**src/rtl/heap_array_allocator.sv**
```systemverilog
// heap_array_allocator
//   Arbitrates heap-array allocate/free requests from two requesters and owns
//   the array-handle resources: the LIFO stack of freed handles, the
//   high-water allocation counter, the allocated bitmap and the per-array
//   size table. Heap memory itself lives outside (addressed handle*NArea+index).
//
// Ports
//   clock       rising-edge clock
//   reset       asynchronous active-low reset, clears all state
//   req_valid   per-requester request, held until matching ack
//   req_free    per-requester op: 0 allocate, 1 free
//   req_array   per-requester handle to free, requester r at [r*W +: W]
//   ack         one-cycle completion pulse per requester
//   ack_array   handle allocated or freed
//   ack_error   op rejected (valid with ack), no state change
//   len_valid   array-length update strobe
//   len_array   handle being written
//   len_index   element index written
//   size_array  size-query handle
//   size_out    size of size_array (0 when out of range)
//   in_use      number of currently allocated handles
//   allocs      number of handles ever minted
module heap_array_allocator #(
  parameter int MemoryElementWidth = 12,
  parameter int NArrays            = 4,
  parameter int NArea              = 2
) (
  input  logic                            clock,
  input  logic                            reset,
  input  logic [1:0]                      req_valid,
  input  logic [1:0]                      req_free,
  input  logic [2*MemoryElementWidth-1:0] req_array,
  output logic [1:0]                      ack,
  output logic [MemoryElementWidth-1:0]   ack_array,
  output logic                            ack_error,
  input  logic                            len_valid,
  input  logic [MemoryElementWidth-1:0]   len_array,
  input  logic [MemoryElementWidth-1:0]   len_index,
  input  logic [MemoryElementWidth-1:0]   size_array,
  output logic [MemoryElementWidth-1:0]   size_out,
  output logic [MemoryElementWidth-1:0]   in_use,
  output logic [MemoryElementWidth-1:0]   allocs
);

  localparam int W = MemoryElementWidth;
  localparam logic [W-1:0] NARR  = W'(NArrays);
  localparam logic [W-1:0] NAREA = W'(NArea);
  localparam logic [W-1:0] ONE   = W'(1);

  typedef enum logic {IDLE, ACK} state_t;

  state_t               state_q, state_d;
  logic                 rr_q, rr_d;
  logic                 win_q, win_d;
  logic [W-1:0]         ack_array_q, ack_array_d;
  logic                 ack_error_q, ack_error_d;
  logic [W-1:0]         allocs_q, allocs_d;
  logic [W-1:0]         in_use_q, in_use_d;
  logic [W-1:0]         top_q, top_d;
  logic [W-1:0]         freed_q [NArrays];
  logic [W-1:0]         freed_d [NArrays];
  logic [NArrays-1:0]   bitmap_q, bitmap_d;
  logic [W-1:0]         sizes_q [NArrays];
  logic [W-1:0]         sizes_d [NArrays];

  logic                 go;
  logic                 win;
  logic                 op_free;
  logic [W-1:0]         op_arr;
  logic [W-1:0]         handle;
  logic                 got_handle;
  logic                 free_ok;

  always_comb begin
    state_d     = state_q;
    rr_d        = rr_q;
    win_d       = win_q;
    ack_array_d = ack_array_q;
    ack_error_d = ack_error_q;
    allocs_d    = allocs_q;
    in_use_d    = in_use_q;
    top_d       = top_q;
    freed_d     = freed_q;
    bitmap_d    = bitmap_q;
    sizes_d     = sizes_q;
    go          = 1'b0;
    win         = 1'b0;
    handle      = '0;
    got_handle  = 1'b0;
    free_ok     = 1'b0;

    // Arbitration: a lone requester wins; a tie goes to the pointer.
    if (state_q == IDLE) begin
      unique case (req_valid)
        2'b01:   begin go = 1'b1; win = 1'b0; end
        2'b10:   begin go = 1'b1; win = 1'b1; end
        2'b11:   begin go = 1'b1; win = rr_q; end
        default: go = 1'b0;
      endcase
    end else begin
      state_d = IDLE;
    end

    op_free = win ? req_free[1] : req_free[0];
    op_arr  = win ? req_array[2*W-1:W] : req_array[W-1:0];

    // Length update is evaluated first so an allocation on the same
    // handle in the same edge overrides it with its clear to 0.
    if (len_valid && (len_index < NAREA)) begin
      for (int unsigned i = 0; i < NArrays; i++) begin
        if ((len_array == W'(i)) && bitmap_q[i] && (sizes_q[i] <= len_index))
          sizes_d[i] = len_index + ONE;
      end
    end

    if (go) begin
      state_d = ACK;
      win_d   = win;
      rr_d    = ~win;
      if (!op_free) begin
        if (top_q != '0) begin
          top_d      = top_q - ONE;
          got_handle = 1'b1;
          for (int unsigned i = 0; i < NArrays; i++)
            if (top_q - ONE == W'(i)) handle = freed_q[i];
        end else if (allocs_q < NARR) begin
          handle     = allocs_q;
          allocs_d   = allocs_q + ONE;
          got_handle = 1'b1;
        end
        if (got_handle) begin
          for (int unsigned i = 0; i < NArrays; i++) begin
            if (handle == W'(i)) begin
              bitmap_d[i] = 1'b1;
              sizes_d[i]  = '0;
            end
          end
          in_use_d    = in_use_q + ONE;
          ack_array_d = handle;
          ack_error_d = 1'b0;
        end else begin
          ack_array_d = '0;
          ack_error_d = 1'b1;
        end
      end else begin
        // Out-of-range handles never match, so they fall through as errors.
        for (int unsigned i = 0; i < NArrays; i++)
          if ((op_arr == W'(i)) && bitmap_q[i]) free_ok = 1'b1;
        ack_array_d = op_arr;
        ack_error_d = ~free_ok;
        if (free_ok) begin
          for (int unsigned i = 0; i < NArrays; i++) begin
            if (op_arr == W'(i)) bitmap_d[i] = 1'b0;
            if (top_q == W'(i))  freed_d[i]  = op_arr;
          end
          top_d    = top_q + ONE;
          in_use_d = in_use_q - ONE;
        end
      end
    end
  end

  always_ff @(posedge clock or negedge reset) begin
    if (!reset) begin
      state_q     <= IDLE;
      rr_q        <= 1'b0;
      win_q       <= 1'b0;
      ack_array_q <= '0;
      ack_error_q <= 1'b0;
      allocs_q    <= '0;
      in_use_q    <= '0;
      top_q       <= '0;
      bitmap_q    <= '0;
      for (int unsigned i = 0; i < NArrays; i++) begin
        freed_q[i] <= '0;
        sizes_q[i] <= '0;
      end
    end else begin
      state_q     <= state_d;
      rr_q        <= rr_d;
      win_q       <= win_d;
      ack_array_q <= ack_array_d;
      ack_error_q <= ack_error_d;
      allocs_q    <= allocs_d;
      in_use_q    <= in_use_d;
      top_q       <= top_d;
      bitmap_q    <= bitmap_d;
      freed_q     <= freed_d;
      sizes_q     <= sizes_d;
    end
  end

  always_comb begin
    size_out = '0;
    for (int unsigned i = 0; i < NArrays; i++)
      if (size_array == W'(i)) size_out = sizes_q[i];
  end

  assign ack       = (state_q == ACK) ? (win_q ? 2'b10 : 2'b01) : 2'b00;
  assign ack_array = ack_array_q;
  assign ack_error = ack_error_q;
  assign in_use    = in_use_q;
  assign allocs    = allocs_q;

endmodule

```
**config.mk**
```make
export PLATFORM = asap7
export DESIGN_NAME = heap_array_allocator
export DESIGN_NICKNAME = d
export VERILOG_FILES = /design/src/rtl/heap_array_allocator.sv
export SDC_FILE = /design/constraint.sdc
export NUM_CORES = 1
export LEC_CHECK = 0
export ABC_AREA = 1
export CORE_MARGIN = 3
export CORE_UTILIZATION = 34
export CORNER = TC
export CTS_CLUSTER_SIZE = 40
export DETAILED_ROUTE_END_ITERATION = 16
export DONT_BUFFER_PORTS = 1
export REMOVE_ABC_BUFFERS = 1
export SETUP_SLACK_MARGIN = 40.0
export SYNTH_ARGS = -nofsm -noshare
export SYNTH_HDL_FRONTEND = slang
export SYNTH_SLANG_ARGS = --single-unit
```
**constraint.sdc**
```tcl
# times in ps, capacitances in fF
create_clock -name clock -period 770 [get_ports clock]
set_input_delay 154 -clock clock [delete_from_list [all_inputs] [get_ports clock]]
set_output_delay 154 -clock clock [all_outputs]
set_load 1 [all_outputs]
```
## Word level (Yosys, flattened, before mapping)

Index checks and enable logic that the tools add are counted.

| storage, ports and cells | value |
|---|---|
| register bits after elaboration | 152 |
| input bits | 67 |
| output and inout bits | 51 |
| word-level logic and storage cells | 164 |

| operators by class | value |
|---|---|
| $add $sub $neg | 6 |
| order comparisons | 6 |
| equal/unequal tests | 26 |
| multiplexer cells | 64 |
| bitwise logic cells | 4 |
| reduce and logical (&&, ||, !) cells | 38 |

Operators by type and width:

| operator | count |
|---|---|
| two-way mux 12 bit | 29 |
| two-way mux 48 bit | 4 |
| equality test 12 x 2 -> 1 bit, second input constant | 12 |
| equality test 12 x 1 -> 1 bit, second input constant | 6 |
| logical NOT 12 bit | 6 |
| adder 12 x 1 -> 12 bit, second input constant | 4 |
| less-or-equal comparator 12 bit | 4 |
| two-way mux 1 bit | 25 |
| subtractor 12 x 1 -> 12 bit, second input constant | 2 |
| AND reduction 4 bit | 5 |
| AND reduction 5 bit | 4 |
| logical AND 1 bit | 13 |
| < comparator 12 x 2 -> 1 bit, second input constant | 1 |
| < comparator 12 x 3 -> 1 bit, second input constant | 1 |
| two-way mux 4 bit | 3 |
| nonzero test 12 bit | 1 |
| nonzero test 2 bit | 6 |
| inequality test 2 x 1 -> 1 bit, second input constant | 5 |
| AND reduction 3 bit | 2 |
| equality test 2 bit, second input constant | 2 |
| two-way mux 2 bit | 2 |
| NOT 1 bit | 4 |
| OR reduction 3 bit | 1 |
| equality test 2 x 1 -> 1 bit, second input constant | 1 |
| case mux 1 bit (2 select lines) | 1 |

## Depth between registers and ports, before layout

| logic depth | value |
|---|---|
| depth after elaboration | 14 |
| mapped depth | 19 |
| depth with buffers taken out | 17 |

## Worst setup path before layout

OpenSTA, ideal clock, no wires.

| timing path | value |
|---|---|
| path kind | input port to flip-flop |
| from | input port req_valid[0] |
| to | register in_use_q[10] (netlist: in_use[10]) |
| library setup time | 19.2 ps |
| data arrival time | 681.5 ps |
| required time | 750.8 ps |
| slack | 69.3 ps |
| cell stages on the path | 19 |
| buffers on the path | 3 |
| cells stage by stage | AND2x2 -> NOR2x1 -> INVx2 -> NOR2x1 -> AOI21x1 -> BUFx2 -> BUFx2 -> BUFx2 -> FAx1 -> INVx1 -> OR3x1 -> AO21x1 -> FAx1 -> FAx1 -> AND2x2 -> AO221x1 -> AO21x1 -> XNOR2x2 -> AO21x1 |

| between the ends | value |
|---|---|
| word-level cells in the longest chain between the ends | 14 |
| elaborated cells on any way between the ends | 28 |
| those cells by class | eq/ne: 7; mux: 13; reduce/logical: 8 |

RTL lines:

| element | RTL line | RTL |
|---|---|---|
| from (decl) | 30 | `input logic [1:0] req_valid,` |
| equality test 2 bit | 94 | `unique case (req_valid)` |
| case mux 1 bit (2 select lines) | 94 |  |
| two-way mux 1 bit | 93 | `if (state_q == IDLE) begin` |
| two-way mux 12 bit | 105 | `op_arr = win ? req_array[2*W-1:W] : req_array[W-1:0];` |
| logical NOT 12 bit | 148 | `if ((op_arr == W'(i)) && bitmap_q[i]) free_ok = 1'b1;` |
| logical AND 1 bit | 148 |  |
| two-way mux 1 bit (4 in a row) | 148 |  |
| two-way mux 1 bit | 120 | `if (!op_free) begin` |
| two-way mux 1 bit | 116 | `if (go) begin` |
| inequality test 2 x 1 -> 1 bit (no line) | -- |  |
| AND reduction 3 bit (no line) | -- |  |
| to (signal assigned) | 185 | `in_use_q <= in_use_d;` |
| to (decl) | 58 | `logic [W-1:0] in_use_q, in_use_d;` |

Several ways; a longest one is shown, not always the timed one. The select of a mux whose other input is x is not followed.
A chain may end at the register's enable or synchronous reset.

## Final worst setup path

| timing path | value |
|---|---|
| from | register state_q |
| to | register in_use_q[10] (netlist: in_use[10]) |

| between the ends | value |
|---|---|
| word-level cells in the longest chain between the ends | 12 |
| elaborated cells on any way between the ends | 22 |
| those cells by class | eq/ne: 4; mux: 11; reduce/logical: 7 |

RTL lines:

| element | RTL line | RTL |
|---|---|---|
| from (decl) | 52 | `state_t state_q, state_d;` |
| from (signal assigned) | 179 | `state_q <= state_d;` |
| two-way mux 1 bit | 93 |  |
| two-way mux 12 bit | 105 |  |
| logical NOT 12 bit | 148 |  |
| logical AND 1 bit | 148 |  |
| two-way mux 1 bit (4 in a row) | 148 |  |
| two-way mux 1 bit | 120 |  |
| two-way mux 1 bit | 116 |  |
| inequality test 2 x 1 -> 1 bit (no line) | -- |  |
| AND reduction 3 bit (no line) | -- |  |

Several ways; a longest one is shown, not always the timed one. The select of a mux whose other input is x is not followed.

==> metrics.md <==
| Metric | Value |
|---|---|
| Outcome | finished with violations |
| Violations in the final reports | max-slew violations |
| Data required time of the critical path | 851 ps |
| Max-cap check violation count | 0 |
| Post-route ant nets | 0 |
| Avg Cell Area, Syn | 0.1351 um^2 |
| Actual slew at the worst max-slew pin | 321.1 ps |
| Post-layout total power | 833.9 uW |
| Root cell of the clock tree | BUFx4 |
| Final Core Density | 37.51% |
| Total GRT Usage | 6.014% |
| Highest achievable clock rate | 1683 MHz |
| Fin. max-slew vios | 11 |
| Setup repair after global routing missed its margin | false |
| CTS clock-pin slew for the worst setup and hold paths | 16 ps |
| Insertion delay of the later-clocked pin in the worst-skew pair | 92 ps |
| Highest ir drop seen on vdd | 1.890 mV |
| Area occupied by registers | 57.62 um^2 |
| CTS H-tree depth | 4 |
| CTS sink count | 152 |
| Filler cell count | 2068 |
| Worst EP arrival | 675 ps |
| Setup_tns | 0 ps |
| Slew margin rel. | -0.3548% |
| Average detailed-routed wire length per instance | 2.616 um |
| Leak pwr | 0.1149 uW |
| Area of the multi-input gates | 78.03 um^2 |
| Pwr dens | 5198 nW/um^2 |
| Aggregate routed wire length | 3636 um |
| Width of the die | 26.90 um |
| Vias in the first global route | 8865 |
| Final setup fails | 0 |
| Area of the die | 723.4 um^2 |
| Maximum buffer depth of the clock tree | 2 |
| Hold-fix buffers at CTS | 0 |
| Type of origin of the critical path | flip-flop |
| Initial Utilization | 34.72% |
| Min cycle time layout | 594.1 ps |
| Count of instances resized after the clock tree is built | 0 |
| Depth of the most critical reg-to-reg path | 15 |
| Net total in the final layout | 1296 |
| # Post-CTS Setup Buffers | 0 |
| Type of the most critical hold path | in -> async |
| Area added between synthesis and finish | 8.051% |
| Number of DRC violations after detailed routing | 0 |
| Post-synthesis sequential area ratio | 38.81% |
| Proportion of layout cells with a drive suffix above 1 | 16.16% |
| Post-route cell area | 160.4 um^2 |
| Detailed placement HPWL | 2838 um |
| Most used cells in the layout excluding fill and tap cells | INVx1 (175), DFFASRHQNx1 (152), TIEHIx1 (152), NOR2x1 (110), NAND2x1 (91) |
| Die Span Y | 26.90 um |
| Post-synth design cell area | 148.5 um^2 |
| Final weighted congestion of routability-driven global placement | 0.5555 |
| Number of hold violations in the final report | 0 |
| Category of the critical setup timing path | reg -> reg |
| Final period utilization | 77.15% |
| Yosys Warn Count | 1 |
| Yosys reg bits | 152 |
| Global-route wire length before repair | 5376 um |
| Instance count of the mapped netlist | 1099 |
| Most frequent standard cell in the layout excluding fill and tap cells | INVx1 |
| Core area | 427.7 um^2 |
| Number of buffers inserted during clock tree synthesis | 17 |
| Vias per inst | 7.168 |
| Grt total ovfl | 0 |
| Clk_skew | 7.687 ps |
| Area after detailed placement | 155.3 um^2 |
| DR vias | 9964 |
| Number of detailed-routing iterations run before antenna repair | 4 |
| Number of cell rows | 76 |
| Distinct cell type count of the synthesized netlist | 41 |
| Share of flip-flops with an asynchronous set or reset | 100.0% |
| Largest net degree at the start of global routing | 153 |
| Crit. End Element | flip-flop |
| Commonest register cell after synthesis | DFFASRHQNx1 |
| Maximum fanout along the worst path | 48 |
| N_diodes | 0 |
| Boundary Pins | 118 |
| Port buffer count | 0 |
| Iteration-0 DRC count of the detailed router | 247 |
| TritonCTS clock tree | done |
==> critical path, cell delays in order (launching register included) <==
cell	delay, ps
DFFASRHQNx1	80
NAND2x2	38
NOR2x1	19
BUFx3	35
INVx2	31
NOR2x1	18
AOI21x1	26
BUFx3	79
AO21x1	37
FAx1	32
FAx1	48
AND2x2	28
AO221x1	28
AO21x1	22
XNOR2x2	34
AO21x1	21
==> flip-flops by register name (all words and copies together), names as in the netlist <==
signal,cells
in_use,12
allocs,12
state_q,1
freed_q,48
win_q,1
rr_q,1
bitmap_q,4
sizes_q,48
ack_array,12
top_q,12
ack_error,1
==> cells in the mapped netlist (all sizes together) (13+ instances only) <==
master	number	area share [%]
AO21	69	4.1
OA21	31	2.1
OR3	19	1.1
NAND3	16	2.0
NOR2	114	6.9
AND4	15	1.0
AO221	13	1.3
AND2	46	2.8
XOR2	37	4.0
AND3	22	1.3
NAND2	104	6.6
NOR3	13	1.7
AO22	21	1.9
OAI21	53	4.2
AOI21	80	6.3
DFFASRHQN	152	39
INV	182	5.5
BUF	49	3.2
==> kinds of logic after synthesis <==
logic type | share of synthesized area, %
AND/OR/NAND/NOR | 25.18
AO/OA/AOI/OAI | 22.51
buffers and inverters | 8.612
flip-flops | 38.81
XOR/XNOR | 4.321
adder cells (fa/ha/maj) | 0.5499
other | 0.02946
==> where the power goes <==
part | leakage, uW | internal, uW | switching [uW]
Sequential | 0.0275 | 248 | 53.3
Clock | 0.00732 | 121 | 96.0
Combinational | 0.0800 | 139 | 176
==> area by class of cell <==
cell class | instances | area share, %
well taps | 152 | 2.763
clock buffers | 24 | 2.754
repair buffers | 5 | 0.2726
tie cells | 152 | 4.144
inverters | 182 | 5.053
flip-flops and latches | 152 | 35.91
clock inverters | 8 | 0.4635
multi-input cells | 715 | 48.64
==> worst paths after layout <==
kind,slack [ps],from,endpoint
max,176,state_q,in_use[10]
min,40,reset,sizes_q[20]
max reg2reg,176,state_q,in_use[10]
min reg2reg,55,sizes_q[28],sizes_q[28]
max in group asynchronous,626,reset,freed_q[15]
min in group clock,55,sizes_q[28],sizes_q[28]
==> layer usage <==
metal,track usage (%),vias up,wire [um]
M1,-,3690,-
M7,0,-,0
M5,1.835,0,125
M6,0,0,0
M4,3.070,95,404
M3,11.71,524,1756
M2,12.77,5655,1349
==> through the flow <==
| step | instances | hold slack [ps] | setup slack, ps |
|---|---|---|---|
| after global placement | 1358 | 55.44 | 117.2 |
| after global routing | 1390 | 30.78 | 153.9 |
| after floorplan | 1201 | 53.56 | -225.9 |
| after detailed placement | 1358 | 56.33 | 107.3 |
| after CTS | 1390 | 38.29 | 177.2 |
| final | 1390 | 40.10 | 175.9 |
No activity file was read; power rests on OpenSTA's default activity.
